$ cat src/rtl/reset_seq_pkg.sv
// Shared types and helpers for the staged reset controller.
// Holds the FSM state encoding, the reset-cause codes and the counter width helper.
package reset_seq_pkg;

    typedef enum logic [1:0] {
        HOLD    = 2'd0,
        WAIT    = 2'd1,
        RELEASE = 2'd2,
        RUN     = 2'd3
    } state_t;

    typedef enum logic [1:0] {
        POWER_ON  = 2'd0,
        LOCK_LOSS = 2'd1,
        BUTTON    = 2'd2,
        SOFTWARE  = 2'd3
    } cause_t;

    // Level the board button rests at (active-low, released = 1).
    localparam logic BTN_IDLE = 1'b1;

    localparam logic [7:0] COUNT_MAX = 8'hFF;

    // Bits needed to count 0 .. max(a, b)-1; never less than one bit.
    function automatic int unsigned count_width(input int unsigned a, input int unsigned b);
        int unsigned m;
        m = (a > b) ? a : b;
        return (m < 2) ? 1 : $clog2(m);
    endfunction

endpackage

$ cat src/rtl/reset_seq_debounce.sv
// Button conditioner: 2-FF synchroniser followed by a stability counter.
// The output only follows the synchronised level after CYCLES equal samples.
module debounce
    import reset_seq_pkg::*;
#(
    parameter int unsigned CYCLES = 1024
) (
    input  logic clk,
    input  logic rst_n,
    input  logic raw,
    output logic level
);

    localparam int unsigned W = $clog2(CYCLES);

    logic [1:0]   sync;
    logic [W-1:0] cnt;

    // Counting only runs while the sample disagrees with the output, so a
    // sample flipping back to the current level restarts the count.
    always_ff @(posedge clk or negedge rst_n) begin
        if (!rst_n) begin
            sync  <= {2{BTN_IDLE}};
            cnt   <= '0;
            level <= BTN_IDLE;
        end else begin
            sync <= {sync[0], raw};
            if (sync[1] == level) begin
                cnt <= '0;
            end else if (cnt == W'(CYCLES - 1)) begin
                level <= sync[1];
                cnt   <= '0;
            end else begin
                cnt <= cnt + W'(1);
            end
        end
    end

endmodule

$ cat src/rtl/reset_sequencer.sv
// SoC reset controller: waits for PLL lock and a released button, then drops
// the reset channels one by one; lock loss, button or software re-assert all.
module reset_sequencer
    import reset_seq_pkg::*;
#(
    parameter int unsigned NUM_CHANNELS     = 3,
    parameter int unsigned LOCK_WAIT_CYCLES = 32,
    parameter int unsigned STAGE_GAP_CYCLES = 16,
    parameter int unsigned DEBOUNCE_CYCLES  = 1024
) (
    input  logic                    clk,
    input  logic                    reset_n_i,
    input  logic                    locked_i,
    input  logic                    btn_n_i,
    input  logic                    sw_reset_i,
    output logic [NUM_CHANNELS-1:0] reset_o,
    output logic                    ready_o,
    output logic [1:0]              cause_o,
    output logic [7:0]              reset_count_o,
    output state_t                  dbg_state
);

    localparam int unsigned CW = count_width(LOCK_WAIT_CYCLES, STAGE_GAP_CYCLES);

    logic [1:0] lock_sync;
    logic       locked;
    logic       btn_level;

    state_t                  state, state_nx;
    logic [CW-1:0]           cnt, cnt_nx;
    logic [NUM_CHANNELS-1:0] chan, chan_nx;
    logic                    ready, ready_nx;
    cause_t                  cause, cause_nx;
    logic [7:0]              count, count_nx;

    logic   good;
    logic   fault;
    cause_t fault_cause;

    always_ff @(posedge clk or negedge reset_n_i) begin
        if (!reset_n_i) begin
            lock_sync <= 2'b00;
        end else begin
            lock_sync <= {lock_sync[0], locked_i};
        end
    end

    assign locked = lock_sync[1];

    debounce #(
        .CYCLES(DEBOUNCE_CYCLES)
    ) u_btn (
        .clk  (clk),
        .rst_n(reset_n_i),
        .raw  (btn_n_i),
        .level(btn_level)
    );

    assign good        = locked && btn_level;
    assign fault       = !locked || !btn_level || sw_reset_i;
    assign fault_cause = !locked ? LOCK_LOSS : (!btn_level ? BUTTON : SOFTWARE);

    always_ff @(posedge clk or negedge reset_n_i) begin
        if (!reset_n_i) begin
            state <= HOLD;
            cnt   <= '0;
            chan  <= '1;
            ready <= 1'b0;
            cause <= POWER_ON;
            count <= '0;
        end else begin
            state <= state_nx;
            cnt   <= cnt_nx;
            chan  <= chan_nx;
            ready <= ready_nx;
            cause <= cause_nx;
            count <= count_nx;
        end
    end

    // Channels are released by shifting zeros in from bit 0, so the release
    // order is fixed and "all released" is simply chan == 0.
    always_comb begin
        state_nx = state;
        cnt_nx   = cnt;
        chan_nx  = chan;
        ready_nx = ready;
        cause_nx = cause;
        count_nx = count;
        case (state)
            HOLD: begin
                chan_nx  = '1;
                ready_nx = 1'b0;
                cnt_nx   = '0;
                if (good) begin
                    state_nx = WAIT;
                end
            end
            WAIT: begin
                if (!good) begin
                    state_nx = HOLD;
                    cnt_nx   = '0;
                end else if (cnt == CW'(LOCK_WAIT_CYCLES - 1)) begin
                    state_nx = RELEASE;
                    cnt_nx   = '0;
                    chan_nx  = chan << 1;
                end else begin
                    cnt_nx = cnt + CW'(1);
                end
            end
            RELEASE, RUN: begin
                if (fault) begin
                    state_nx = HOLD;
                    chan_nx  = '1;
                    ready_nx = 1'b0;
                    cnt_nx   = '0;
                    cause_nx = fault_cause;
                    count_nx = (count == COUNT_MAX) ? count : count + 8'd1;
                end else if (state == RELEASE) begin
                    if (chan == '0) begin
                        state_nx = RUN;
                        ready_nx = 1'b1;
                    end else if (cnt == CW'(STAGE_GAP_CYCLES - 1)) begin
                        chan_nx = chan << 1;
                        cnt_nx  = '0;
                    end else begin
                        cnt_nx = cnt + CW'(1);
                    end
                end
            end
            default: begin
                state_nx = HOLD;
                chan_nx  = '1;
                ready_nx = 1'b0;
                cnt_nx   = '0;
            end
        endcase
    end

    assign reset_o       = chan;
    assign ready_o       = ready;
    assign cause_o       = cause;
    assign reset_count_o = count;
    assign dbg_state     = state;

endmodule

$ cat config.mk
export PLATFORM = ihp-sg13g2
export DESIGN_NAME = reset_sequencer
export DESIGN_NICKNAME = d
export VERILOG_FILES = /design/src/rtl/reset_seq_pkg.sv /design/src/rtl/reset_seq_debounce.sv /design/src/rtl/reset_sequencer.sv
export SDC_FILE = /design/constraint.sdc
export NUM_CORES = 1
export LEC_CHECK = 0
export ABC_AREA = 1
export BUFFER_PORTS_ARGS = -buffer_cell sg13g2_buf_1
export CAP_MARGIN = 25
export CORE_MARGIN = 20
export CORE_UTILIZATION = 55
export CTS_CLUSTER_DIAMETER = 50
export DETAILED_ROUTE_END_ITERATION = 7
export PLACE_DENSITY = 0.87
export SLEW_MARGIN = 30
export SYNTH_ARGS = -nofsm -noshare
export SYNTH_HDL_FRONTEND = slang
export SYNTH_SLANG_ARGS = --single-unit
$ cat constraint.sdc
create_clock -name clk -period 1.1 [get_ports clk]
set_input_delay 0.055 -clock clk [delete_from_list [all_inputs] [get_ports clk]]
set_output_delay 0.055 -clock clk [all_outputs]
set_load 0.01 [all_outputs]
=== Yosys cells after proc, flatten, opt, wreduce, memory -nomap -nowiden ===
Index checks and enable logic that the tools add are counted.

* Add/sub/neg operators: 3
* Eq/ne operators: 16
* Muxes and demuxes: 29
* Bitwise operators: 2
* Reductions and logical operators: 16

{| class="wikitable"
|+ Operator list
! operator !! count
|-
| $mux W5 || 6
|-
| $mux W10 || 2
|-
| $mux W3 || 6
|-
| $ne A3 B3 Y1 const B || 5
|-
| $pmux W5 S3 || 1
|-
| $mux W2 || 7
|-
| $add A10 B1 Y10 const B || 1
|-
| $eq A10 B10 Y1 const B || 1
|-
| $pmux W3 S3 || 1
|-
| $add A8 B1 Y8 const B || 1
|-
| $eq A8 B8 Y1 const B || 1
|-
| $ne A2 B2 Y1 const B || 3
|-
| $pmux W2 S3 || 1
|-
| $reduce_and A2 Y1 || 3
|-
| $reduce_and A3 Y1 || 2
|-
| $add A5 B1 Y5 const B || 1
|-
| $eq A5 B4 Y1 const B || 1
|-
| $eq A5 B5 Y1 const B || 1
|-
| $reduce_and A5 Y1 || 1
|-
| $eq A2 B2 Y1 const B || 2
|-
| $mux W1 || 4
|-
| $reduce_and A4 Y1 || 1
|-
| $logic_not A3 Y1 || 1
|-
| $eq A2 B1 Y1 const B || 1
|-
| other kinds (9) || 12
|}

* Flip-flop bits (word level): 36
* Input port bits: 5
* Output and inout port bits: 16
* Logic and storage cells: 76

=== Longest topological paths before layout ===
Gate-level depths: netlist (run 1).

* Depth after elaboration: 6
* Gate-level depth with buffers: 9
* Gate-level depth less buffers: 9

=== Cells and area by module ===
Synthesis (run 1) repeated with hierarchy kept, for this count alone.

* Cell total of the unflattened synthesis: 209
* Area, all modules: 3149.8 um^2

{| class="wikitable"
|+ Modules (own cells, without submodules)
! module !! times used !! cells each !! area an instance (um^2) !! seq. area each (um^2)
|-
| reset_sequencer || 1 || 150 || 2142.8 || 1126.7
|-
| debounce || 1 || 59 || 1007.0 || 636.9
|}

=== Worst setup path after synthesis (run 1) ===
Ideal clock, no wire load.

* Path kind: reg-to-reg
* Start: reg count[0] (netlist: reset_count_o[0])
* End: reg count[3] (netlist: reset_count_o[3])
* Library setup time: 128 ps
* Data arrival time: 886 ps
* Required time: 972 ps
* Slack: 86 ps
* Cell stages (with the launch flop): 10
* Path buffers: 1
* Clock period less this slack: 1014 ps
* Cell sequence: dfrbpq_1 -> nand3_1 -> nor2b_2 -> nand2_2 -> nor2_2 -> nand3_1 -> nand2_2 -> buf_8 -> nand2_1 -> o21ai_1

* Longest elaborated chain between the ends: 3
* Elaborated cells on any way between the ends: 4
* Classes of those cells: add/sub: 1; eq/ne: 1; bitwise: 1; reduce/logical: 1

{| class="wikitable"
|+ Ends and longest elaborated chain
! item !! RTL line !! text
|-
| start, declared || reset_sequencer.sv:34 || <nowiki>logic [7:0] count, count_nx;</nowiki>
|-
| start signal, assigned || reset_sequencer.sv:77 || <nowiki>count <= count_nx;</nowiki>
|-
| branches (longest 3 deep; another with $add A8 B1 Y8) || -- ||
|}

Parallel ways; which one is timed is not known.
A chain may end at the register's enable or synchronous reset.

=== Worst setup path in the final report (run 1) ===
* Start: reg u_btn.cnt[0]
* End: reg u_btn.cnt[9]

* Longest elaborated chain between the ends: 3
* Elaborated cells on any way between the ends: 4
* Classes of those cells: add/sub: 1; eq/ne: 1; mux: 2

{| class="wikitable"
|+ Ends and longest elaborated chain
! item !! RTL line !! text
|-
| start, declared || reset_seq_debounce.sv:17 || <nowiki>logic [W-1:0] cnt;</nowiki>
|-
| start signal, assigned || reset_seq_debounce.sv:34 || <nowiki>cnt <= cnt + W'(1);</nowiki>
|-
| $add A10 B1 Y10 / $eq A10 B10 Y1 (equally long branches) || reset_seq_debounce.sv:34, reset_seq_debounce.sv:30 ||
|-
| $mux W10 (*) || reset_seq_debounce.sv:30 || <nowiki>end else if (cnt == W'(CYCLES - 1)) begin</nowiki>
|-
| $mux W10 (*) || reset_seq_debounce.sv:28 || <nowiki>if (sync[1] == level) begin</nowiki>
|}

Every way passes the cells marked *; elsewhere a longest branch is shown, timed or not.

==> impl_results.md, run 1 <==
* Normalized max-slew margin at 0.9201
* Most frequent cells in the layout: buf_1, inv_1, dfrbpq_1, nand2_1, nor2_1
* DIE AREA at 12990 µm²
* Routability cong. at 0.5008
* Syn Area/Cell at 16.35 µm²
* Critical path class: flip-flop to flip-flop
* Post-Syn Area at 3008 µm²
* Initial antenna violation count at 0
* RSZ-0062 raised after global routing: yes
* Final Critical Period at 1044 ps
* Tcrit/Tclk final at 0.9487
* Setup WS pre-CTS at 27.58 ps
* Vias in the first global route at 1271
* Max Fanout on Critical Path at 4
* Clk root buf: buf_4
* Standard-cell rows at 18
* #FFs+latches synth at 36
* Power Dens Cells at 958.4 nW/µm²
* Synth Warn # at 1
* H-tree depth at 3
* Core box area at 4997 µm²
* Clk Latency, worst-skew pair at 220 ps
* WP data arrival at 1140 ps
* # IOs at 21
* Multiplexer area fraction after synthesis at 0
* Drc violations at 0
* Area grow syn2layout at 17.91%
* Die X at 114.0 µm
* Seq/Total Area, Yosys at 0.5863
* Post-DP HPWL at 3343 µm
* Clock net sink count at 36
* TritonCTS Buffers at 9
* Final clock skew at 2.987 ps
* Crit Reg-Reg Endpoint: u_btn.cnt[9]
* Leak at 0.1128 µW
* Worst Tran Pin Value at 200.4 ps
* Vias per cell at 5.434
* Max-fanout violation count at 0
* Fin util at 0.7099
* ANT nets after route at 0
* Initial Utilization at 0.6020
* Gr ovfl total at 0
* R2r worst-path depth at 7
* Run status: finished clean
* CTS tree: built
* Complex-gate fraction of the synthesized area at 0.08986
* CTS max path bufs at 2
* Die Height at 114.0 µm
* DR pass1 iterations at 4
* CP Capture Type: flip-flop
* GRT Overall Usage at 0.05154
* Share of layout cells above drive strength 1 at 0.1270
* First-pass GRT wire length at 7228 µm
* Hold Fails Final Rpt at 0
* Sum of negative setup slack at 0 ps
* # setup viols final at 0
* Type of origin of the critical path: flip-flop
* Gate Count Post-Synth at 184
* Xor and xnor area share after synthesis at 0.03378
* IO Port Bufs at 20
* Main combinational cell family by area after synthesis: simple AND/OR/NAND/NOR gates
* Antenna cells at 0
* Wire length per cell at 18.47 µm
* Simple-gate share of the synthesized area at 0.2220
* Dpl cell area at 3233 µm²
* Max-slew violation count at 0
* Req. time, crit path at 1200 ps
* Commonest non-fill, non-tap cell in the layout: buf_1
* Clk pin slew, worst setup/hold paths at 40 ps
* Design area at 3547 µm²
* Pwr Total at 3400 µW
* # Max-Cap Violations at 0
* Filler cells at 219
* # nets final at 247
* Syn_nets at 189
* Largest net degree at the start of global routing at 9
* Final WS setup at 56.40 ps
* Drt total wl at 4507 µm
* Worst r2r src: u_btn.cnt[0]
* Total number of vias at 1326
* Fmax at 0.9582 GHz
* Taps Inserted at 0
* HP Class: primary input to async pin
* DR iter-0 viols at 81
* Yosys cell types at 23
* Max VDD drop at 0.007182 V
* Reg2reg setup slack at 60 ps
[repair_timing]
action                                 in CTS  in global routing
hold buffers                                2                  0
endpoints found under the hold margin       2                  0
setup buffers                               0                 12
setup endpoints to repair                   0                 15
gates resized for setup                     0                  9
[cell families after synthesis]
family	after synthesis
compound gates	28
xor+xnor	7
buf+inv	34
flops	36
simple gates	79
[critical path, cell delays in order, from the launching register on]
cell	delay, ps
dfrbpq_2	200
nand2_2	60
nor3_2	120
nand3_1	160
nor3_2	170
nand2_1	80
nand2b_1	50
nor2b_2	90
[routing by layer]
layer	up-vias	GRT usage	part of all wire	wire length, µm
Metal5	-	0	0	0
Metal4	0	0	0.020	92
Metal3	24	0.08745	0.48	2185
Metal2	570	0.1228	0.49	2230
Metal1	732	-	-	-
[through the flow]
| step | hold WS, ps | instances |
|---|---|---|
| 2_1_floorplan | 87.23 | 184 |
| 3_3_place_gp | 140.8 | 217 |
| 3_5_place_dp | 138.8 | 217 |
| 4_1_cts | 118.8 | 232 |
| 5_1_grt | 109.0 | 244 |
| 6_report | 122.2 | 244 |
[state kept, by name (all words and copies together), names as in the netlist]
register / cells
dbg_state: 2
cnt: 5
lock_sync: 2
u_btn.sync: 2
u_btn.level: 1
ready_o: 1
reset_o: 3
u_btn.cnt: 10
reset_count_o: 8
cause_o: 2
[power by group]
| part | switching [µW] | total, µW | internal, µW |
|---|---|---|---|
| Sequential | 92.8 | 2130 | 2040 |
| Combinational | 395 | 665 | 270 |
| Clock | 291 | 601 | 310 |
| Total | 779 | 3400 | 2620 |
[worst max-delay path by stage]
stage,from,to,slack (ps),cells after the start
after global placement,reset_count_o[2],reset_count_o[2],80,9
after global routing,u_btn.level,cnt[3],-30,6
after CTS,reset_count_o[2],reset_count_o[1],10,9
final,u_btn.cnt[0],u_btn.cnt[9],60,7
after floorplan,reset_count_o[0],reset_count_o[3],90,9
after detailed placement,reset_count_o[2],reset_count_o[1],30,9
[synth_stat cells]
master / n / area [µm²]
xnor2_1: 4 / 58.06
nor3_1: 10 / 90.72
inv_2: 1 / 7.258
a21o_1: 1 / 12.70
a22oi_1: 1 / 10.85
a21oi_1: 10 / 90.72
dfrbpq_1: 36 / 1764
xor2_1: 3 / 43.55
nor2b_1: 1 / 9.072
nor2_2: 2 / 21.77
nand4_1: 1 / 10.89
nand2_2: 4 / 43.55
o21ai_1: 14 / 127.0
nor3_2: 2 / 32.66
nand2_1: 26 / 188.7
a221oi_1: 1 / 14.52
inv_1: 32 / 174.2
buf_8: 1 / 23.59
nor2_1: 20 / 145.2
a21oi_2: 1 / 14.52
nand3_1: 9 / 81.65
nor2b_2: 2 / 25.40
nand2b_1: 2 / 18.14
[cell type report]
| type | count | area, µm² | area share |
|---|---|---|---|
| Sequential cell | 36 | 1773 | 0.4997 |
| Multi-Input combinational cell | 114 | 1051 | 0.2962 |
| Timing Repair Buffer | 48 | 390.1 | 0.1100 |
| Inverter | 33 | 181.4 | 0.05115 |
| Clock buffer | 9 | 130.6 | 0.03683 |
| Clock inverter | 4 | 21.77 | 0.006138 |
Power figures use the tool's default switching activity.
==> inputs of run 2 (changes only) <==
Settings changed: ABC_AREA 1 to unset.
==> run 2 against run 1 <==
  * Cell count decreased by 14%
  * Largest power group unchanged
  * Non-clock buffer count decreased by 6
  * Fmax up 1.3%
  * Total power shrank 28%
  * Setup slack better by 13 ps
  * Sequential share of layout area increased by 1.3 points
  * Clock skew rose by 4.1 ps
  * Synthesized cell count is 15% lower
  * Routed wire length increased by 5.1%
  * Sequential power is 16% lower
  * Global-route usage up 0.40 points
  * First-iteration DRC count is 23% lower
==> impl_results.md, run 2 <==
* Area grow syn2layout at 16.57%
* Power Dens Cells at 715.3 nW/µm² (-25%)
* Req. time, crit path at 1200 ps (about the same)
* WP data arrival at 1130 ps (about the same)
* Tcrit/Tclk final at 0.9365 (-0.01227)
* Core box area at 4964 µm² (-0.65%)
* IO Port Bufs at 20 (unchanged)
* DIE AREA at 12840 µm² (-1.1%)
* Gr ovfl total at 0 (unchanged)
* Worst r2r src: cnt[0]
* Leak at 0.1144 µW (+1.5%)
* Post-Syn Area at 2956 µm² (-1.7%)
* Type of origin of the critical path: flip-flop
* DR iter-0 viols at 62 (-23%)
* Biggest register: u_btn.cnt
* Share of layout cells above drive strength 1 at 0.08095 (-0.04610)
* R2r worst-path depth at 5 (-2)
* Syn Area/Cell at 18.95 µm² (+16%)
* Clk Latency, worst-skew pair at 220 ps (about the same)
* H-tree depth at 3 (unchanged)
* Max Fanout on Critical Path at 6 (+2)
* Die Height at 113.3 µm (-0.57%)
* Fmax at 0.9708 GHz (+1.3%)
* Worst Tran Pin Value at 223.3 ps (+22.90 ps)
* Layout Cells excl Fill at 210 (-14%)
* #FFs+latches synth at 36 (unchanged)
* Fin util at 0.6941 (-0.01580)
* Largest net degree at the start of global routing at 9 (unchanged)
* Final Critical Period at 1030 ps (-13.50 ps)
* Worst Hold Depth at 3
* Share of Yosys cell area claimed by the top area cell type at 0.5967 (+0.01044)
* Run status: finished clean
* Hold Fails Final Rpt at 0 (unchanged)
* Xor and xnor area share after synthesis at 0.07858 (+0.04480)
* Reg2reg setup slack at 70 ps (about the same)
* Delay of the slowest critical-path stage at 230 ps (+30 ps)
* Synth cell count leaders: dfrbpq_1, nor2_1, o21ai_1
* CTS tree: built
* Most Used Layer, Global Route: Metal2
* Area contributors post-synth: dfrbpq_1, nor2_1, xnor2_1, xor2_1, o21ai_1
* Critical path class: flip-flop to flip-flop
* Routing usage on Metal2 at 0.1506 (+0.02772)
* Top cell type by total area after synthesis: dfrbpq_1
* Max VDD drop at 0.01340 V (+87%)
* # nets final at 213 (-14%)
* Design area at 3446 µm² (-2.9%)
* Gate Count Post-Synth at 156 (-15%)
* Final clock skew at 7.104 ps (+4.117 ps)
* Simple-gate share of the synthesized area at 0.2093 (-0.01262)
* Drt total wl at 4737 µm (+5.1%)
* CTS max path bufs at 2 (unchanged)
* Clk root buf: buf_4
* Vias in the first global route at 1319 (+3.8%)
* Ys flop type: dfrbpq_1
* Standard-cell rows at 18 (unchanged)
* Multiplexer area fraction after synthesis at 0.01228 (+0.01228)
* # Max-Cap Violations at 0 (unchanged)
* Hold Startpoint: sw_reset_i
* Crit Reg-Reg Endpoint: reset_o[2]
* Seq/Total Area, Yosys at 0.5967 (+0.01044)
* Most frequent cells in the layout: buf_1, dfrbpq_1, nor2_1, inv_1
* Total number of vias at 1276 (-3.8%)
* Max-slew violation count at 0 (unchanged)
* Initial antenna violation count at 0 (unchanged)
* Slowest-stage cell, CP: dfrbpq_1
* Antenna cells at 0 (unchanged)
* Die X at 113.3 µm (-0.57%)
* Max-fanout violation count at 0 (unchanged)
* HP Class: primary input to flip-flop
* Pwr Total at 2465 µW (-28%)
* Vias per cell at 6.076 (+12%)
* # placed instances at 194 (-11%)
* Initial Utilization at 0.5954 (-0.006638)
* DR pass1 iterations at 4 (unchanged)
* Count leader, synth: dfrbpq_1
* Taps Inserted at 0 (unchanged)
* Grt Metal4 use at 0.001528 (+0.001528)
* Drc violations at 0 (unchanged)
* Routability cong. at 0.4986 (-0.44%)
* ANT nets after route at 0 (unchanged)
* Yosys cell types at 26 (+13%)
* Synth Warn # at 1 (unchanged)
* TritonCTS Buffers at 9 (unchanged)
* GRT Overall Usage at 0.05554 (+0.004001)
* Post-DP HPWL at 3569 µm (+6.7%)
* Grt Metal3 use at 0.07956 (-0.007885)
* Normalized max-slew margin at 0.9109 (-0.009131)
* Clock net sink count at 36 (unchanged)
* Dpl cell area at 3242 µm² (+0.28%)
* Complex-gate fraction of the synthesized area at 0.08592 (-0.003937)
* Clk pin slew, worst setup/hold paths at 40 ps (about the same)
* Main combinational cell family by area after synthesis: simple AND/OR/NAND/NOR gates
* Largest register FFs at 10 (unchanged)
* CP cell instances: nand3_1 > nor2_1 > buf_1 > nor2b_1 > a21o_1
* # setup viols final at 0 (unchanged)
* # IOs at 21 (unchanged)
* Hold Crit Endpoint: dbg_state[0]
* CP Capture Type: flip-flop
* Syn_nets at 161 (-15%)
* Commonest non-fill, non-tap cell in the layout: buf_1
* Wire length per cell at 22.56 µm (+22%)
* RSZ-0062 raised after global routing: no
* Sum of negative setup slack at 0 ps (unchanged)
* First-pass GRT wire length at 7603 µm (+5.2%)
run 2: worst max path at each step:
stage | start | to | slack, ps | cells after the start
after global routing | cnt[0] | reset_o[1] | 7 | 5
after CTS | lock_sync[1] | reset_count_o[5] | 40 | 5
after global placement | lock_sync[1] | reset_count_o[5] | 110 | 5
after floorplan | reset_count_o[3] | reset_count_o[5] | 7 | 5
after detailed placement | lock_sync[1] | reset_count_o[5] | 60 | 5
final | cnt[0] | reset_o[2] | 70 | 5
run 2: repair_timing:
item | in CTS | in global routing
resized for setup | 0 | 4
hold endpoints to repair | 2 | 0
setup buffers | 0 | 1
endpoints found under the setup margin | 0 | 6
hold buffers | 2 | 0
run 2: cell families (layout without fill, tap and decap cells):
logic type / count (synthesis) / after routing
AO/OA/AOI/OAI: 25 / 25
XOR/XNOR: 16 / 16
buffers and inverters: 9 / 63
AND/OR/NAND/NOR: 68 / 68
multiplexers: 2 / 2
flip-flops: 36 / 36
run 2: power breakdown:
group,switching [µW],internal [µW]
clock network,307,310
logic,39.9,27.3
registers,11.9,1770
run 2: cell type report:
cell class | instances | area (µm²)
Fill cell | 227 | 1519
Clock inverter | 4 | 21.77
Clock buffer | 9 | 130.6
Sequential cell | 36 | 1767
Timing Repair Buffer | 42 | 333.9
Inverter | 8 | 43.55
Multi-Input combinational cell | 111 | 1149
run 2: through the flow:
stage	setup slack (ps)	hold slack, ps
finish	69.90	112.8
CTS	41.81	103.1
floorplan	7.445	87.23
global placement	105.9	141.7
global route	6.645	104.9
detailed placement	62.35	145.2
run 2: routing by layer:
| layer | wire length (µm) | share of wire |
|---|---|---|
| Metal2 | 2641 | 0.56 |
| Metal3 | 1927 | 0.41 |
| Metal4 | 152 | 0.032 |
| Metal5 | 16 | 0.0034 |
run 2: worst max-delay path: cells and delay by family (launching register included):
kind	cells	cell delay, ps
AND/OR/NAND/NOR	3	400
flip-flops	1	230
buffers and inverters	1	150
AO/OA/AOI/OAI	1	130
==> inputs of run 3 (changes only) <==
Settings changed: PLACE_DENSITY 0.87 to 0.86, SETUP_SLACK_MARGIN set to 0.3, SYNTH_HIERARCHICAL set to 1.
==> run 3 against run 2 <==
  * Utilization rose by 10 points
  * Setup slack improved by 30 ps
  * Clock-buffer cell count up 3
  * Non-clock buffer count rose by 42
  * Die area is 1.2% higher
  * Critical path depth up 4
  * Synthesized cell count rose by 7.1%
  * Synthesized area up 1.9%
  * Critical endpoint is now reset_o[0]
  * Largest cell class unchanged
==> impl_results.md, run 3 <==
* Final Critical Period at 999.7 ps (-30.41 ps)
* Max-slew violation count at 0 (unchanged)
* IO Port Bufs at 20 (unchanged)
* #FFs+latches synth at 36 (unchanged)
* # nets final at 265 (+24%)
* Final clock skew at 6.867 ps (-0.2369 ps)
* Synth Warn # at 4 (+3)
* Switching share of total power at 0.1507 (+0.005129)
* Standard-cell rows at 18 (unchanged)
* Leak at 0.09337 µW (-18%)
* Reg2reg setup slack at 100 ps (+30 ps)
* Hold Fails Final Rpt at 0 (unchanged)
* Die Height at 114 µm (+0.61%)
* CP Capture Type: flip-flop
* Area contributors post-synth: dfrbpq_1, o21ai_1, mux2_1, nor2_1, nand3_1
* CTS tree: built
* Clk root buf: buf_4
* # setup viols final at 0 (unchanged)
* Antenna cells at 0 (unchanged)
* Power Dens Cells at 640.6 nW/µm² (-10%)
* Seq/Total Area, Yosys at 0.5855 (-0.01116)
* Max-fanout violation count at 0 (unchanged)
* # IOs at 21 (unchanged)
* Vias in the first global route at 1440 (+9.2%)
* CTS max path bufs at 2 (unchanged)
* Gr ovfl total at 0 (unchanged)
* DR pass1 iterations at 4 (unchanged)
* Share of Yosys cell area claimed by the top area cell type at 0.5855 (-0.01116)
* Vias per cell at 5.864 (-3.5%)
* Most frequent cells in the layout: buf_1, dfrbpq_2, o21ai_1, inv_1, buf_2
* Commonest non-fill, non-tap cell in the layout: buf_1
* Design area at 3984 µm² (+16%)
* Area grow syn2layout at 32.29%
* # Max-Cap Violations at 0 (unchanged)
* Sum of negative setup slack at 0 ps (unchanged)
* Synth cell count leaders: dfrbpq_1, o21ai_1, nor2_1
* Count leader, synth: dfrbpq_1
* Run status: finished clean
* Yosys cell types at 27 (+3.8%)
* Clock power share at 0.257 (+0.006)
* Max VDD drop at 0.006081 V (-55%)
* GRT Overall Usage at 0.06340 (+0.007867)
* Crit Reg-Reg Endpoint: reset_o[0]
* Initial Utilization at 0.6028 (+0.007365)
* R2r worst-path depth at 9 (+4)
* Gate Count Post-Synth at 167 (+7.1%)
* Buf/Inv on CP at 6 (+5)
* Type of origin of the critical path: flip-flop
* Wire length per cell at 22.63 µm (+0.34%)
* Post-Syn Area at 3012 µm² (+1.9%)
* Drc violations at 0 (unchanged)
* Die X at 114 µm (+0.61%)
* # placed instances at 193 (-0.52%)
* Post-DP HPWL at 3399 µm (-4.7%)
* Req. time, crit path at 1200 ps (about the same)
* First-pass GRT wire length at 8820 µm (+16%)
* Ys flop type: dfrbpq_1
* Share of layout cells above drive strength 1 at 0.2604 (+0.1794)
* Syn Area/Cell at 18.04 µm² (-4.8%)
* Largest net degree at the start of global routing at 9 (unchanged)
* Sequential Power Share at 0.703 (-0.019)
* Initial antenna violation count at 0 (unchanged)
* RSZ-0062 raised after global routing: yes
* HP Class: primary input to async pin
* DR iter-0 viols at 170 (+170%)
* TritonCTS Buffers at 9 (unchanged)
* Biggest register: u_btn/cnt
* Drt total wl at 5998 µm (+27%)
* Fmax at 1.000 GHz (+3.0%)
* Fin util at 0.7974 (+0.1033)
* Worst r2r src: u_btn/level
* P_int at 2168 µW (+2.9%)
* Layout Cells excl Fill at 265 (+26%)
* Taps Inserted at 0 (unchanged)
* Critical path class: flip-flop to flip-flop
* CP cell instances: inv_4 > nand2_2 > buf_2 > buf_2 > o21ai_1 > buf_2 > buf_1 > o21ai_1 > inv_1
* Dpl cell area at 3226 µm² (-0.50%)
* Syn_nets at 172 (+6.8%)
* Delay of the slowest critical-path stage at 210 ps (-20 ps)
* Switch Pwr at 384.5 µW (+7.2%)
* WP data arrival at 1100 ps (-30 ps)
* CP top delay family: buffers and inverters
* Top cell type by total area after synthesis: dfrbpq_1
* Cell mode on critical path: buf_2
* Routability cong. at 0.4970 (-0.32%)
* Clk Latency, worst-skew pair at 220 ps (about the same)
* H-tree depth at 3 (unchanged)
* Core box area at 4997 µm² (+0.66%)
* DIE AREA at 13000 µm² (+1.2%)
* Slowest-stage cell, CP: dfrbpq_2
* Clk pin slew, worst setup/hold paths at 40 ps (about the same)
* Normalized max-slew margin at 0.9086 (-0.002373)
* Largest register FFs at 10 (unchanged)
* Total number of vias at 1554 (+22%)
* Comb power frac at 0.039 (+0.012)
* Max Fanout on Critical Path at 6 (unchanged)
* ANT nets after route at 0 (unchanged)
* Clock net sink count at 36 (unchanged)
* Tcrit/Tclk final at 0.9088 (-0.02764)
* Worst Tran Pin Value at 229.2 ps (+5.950 ps)
## run 3: worst max path at each step
stage,slack [ps],startpoint,cells past startpoint,to
3_3_place_gp,120,reset_count_o[0],4,reset_count_o[6]
6_report,100,u_btn/level,9,reset_o[0]
4_1_cts,160,u_btn/level,6,reset_count_o[6]
2_1_floorplan,170,u_btn/level,7,reset_count_o[6]
5_1_grt,30,u_btn/level,8,reset_o[2]
3_5_place_dp,50,reset_count_o[0],4,reset_count_o[6]
## run 3: per-stage QoR
step	worst slack (ps)	power [µW]	hold WS, ps
6_report	100.3	2552	90.52
5_1_grt	34.68	2635	82.79
4_1_cts	159.5	2544	95.92
3_5_place_dp	51.12	1880	140.4
3_3_place_gp	123.2	1875	139.8
2_1_floorplan	168.0	1843	87.23
## run 3: cell families after synthesis
kind of cell / share of synthesized area
AND/OR/NAND/NOR: 0.2060
flip-flops: 0.5855
AO/OA/AOI/OAI: 0.09639
buffers and inverters: 0.03494
multiplexers: 0.04819
XOR/XNOR: 0.02892
## run 3: per-layer routing
layer,global-route usage,vias up,wire (µm)
Metal1,-,793,-
Metal2,0.1748,694,3423
Metal4,0.0003768,0,336
Metal3,0.08944,67,2238
Metal5,0,-,0
## run 3: worst register-to-register path, stage by stage, from the launching register on
cell	delay, ps
dfrbpq_2	210
inv_4	40
nand2_2	60
buf_2	90
buf_2	70
o21ai_1	110
buf_2	130
buf_1	90
o21ai_1	60
inv_1	40
## run 3: what timing repair did
action	in CTS	in global routing
gates resized for setup	25	15
endpoints found under the hold margin	2	0
cloned	0	0
endpoints found under the setup margin	32	32
setup buffers	44	10
pin swaps	21	13
hold buffers	2	0
## run 3: final cells by class
cell class / instances / area [µm²]
clock buffers: 12 / 152.4
multi-input cells: 114 / 1214
clock inverters: 4 / 21.77
fillers: 181 / 1012
repair buffers: 84 / 704.0
flip-flops and latches: 36 / 1802
inverters: 15 / 90.72
## run 3: power by group through the flow
stage	clock [µW]	sequential, µW	combinational (µW)
after floorplan	0	1810	30.1
after global placement	0	1810	62.4
after detailed placement	0	1810	65.4
after CTS	659	1790	91.6
after global routing	731	1790	108
final	657	1800	100
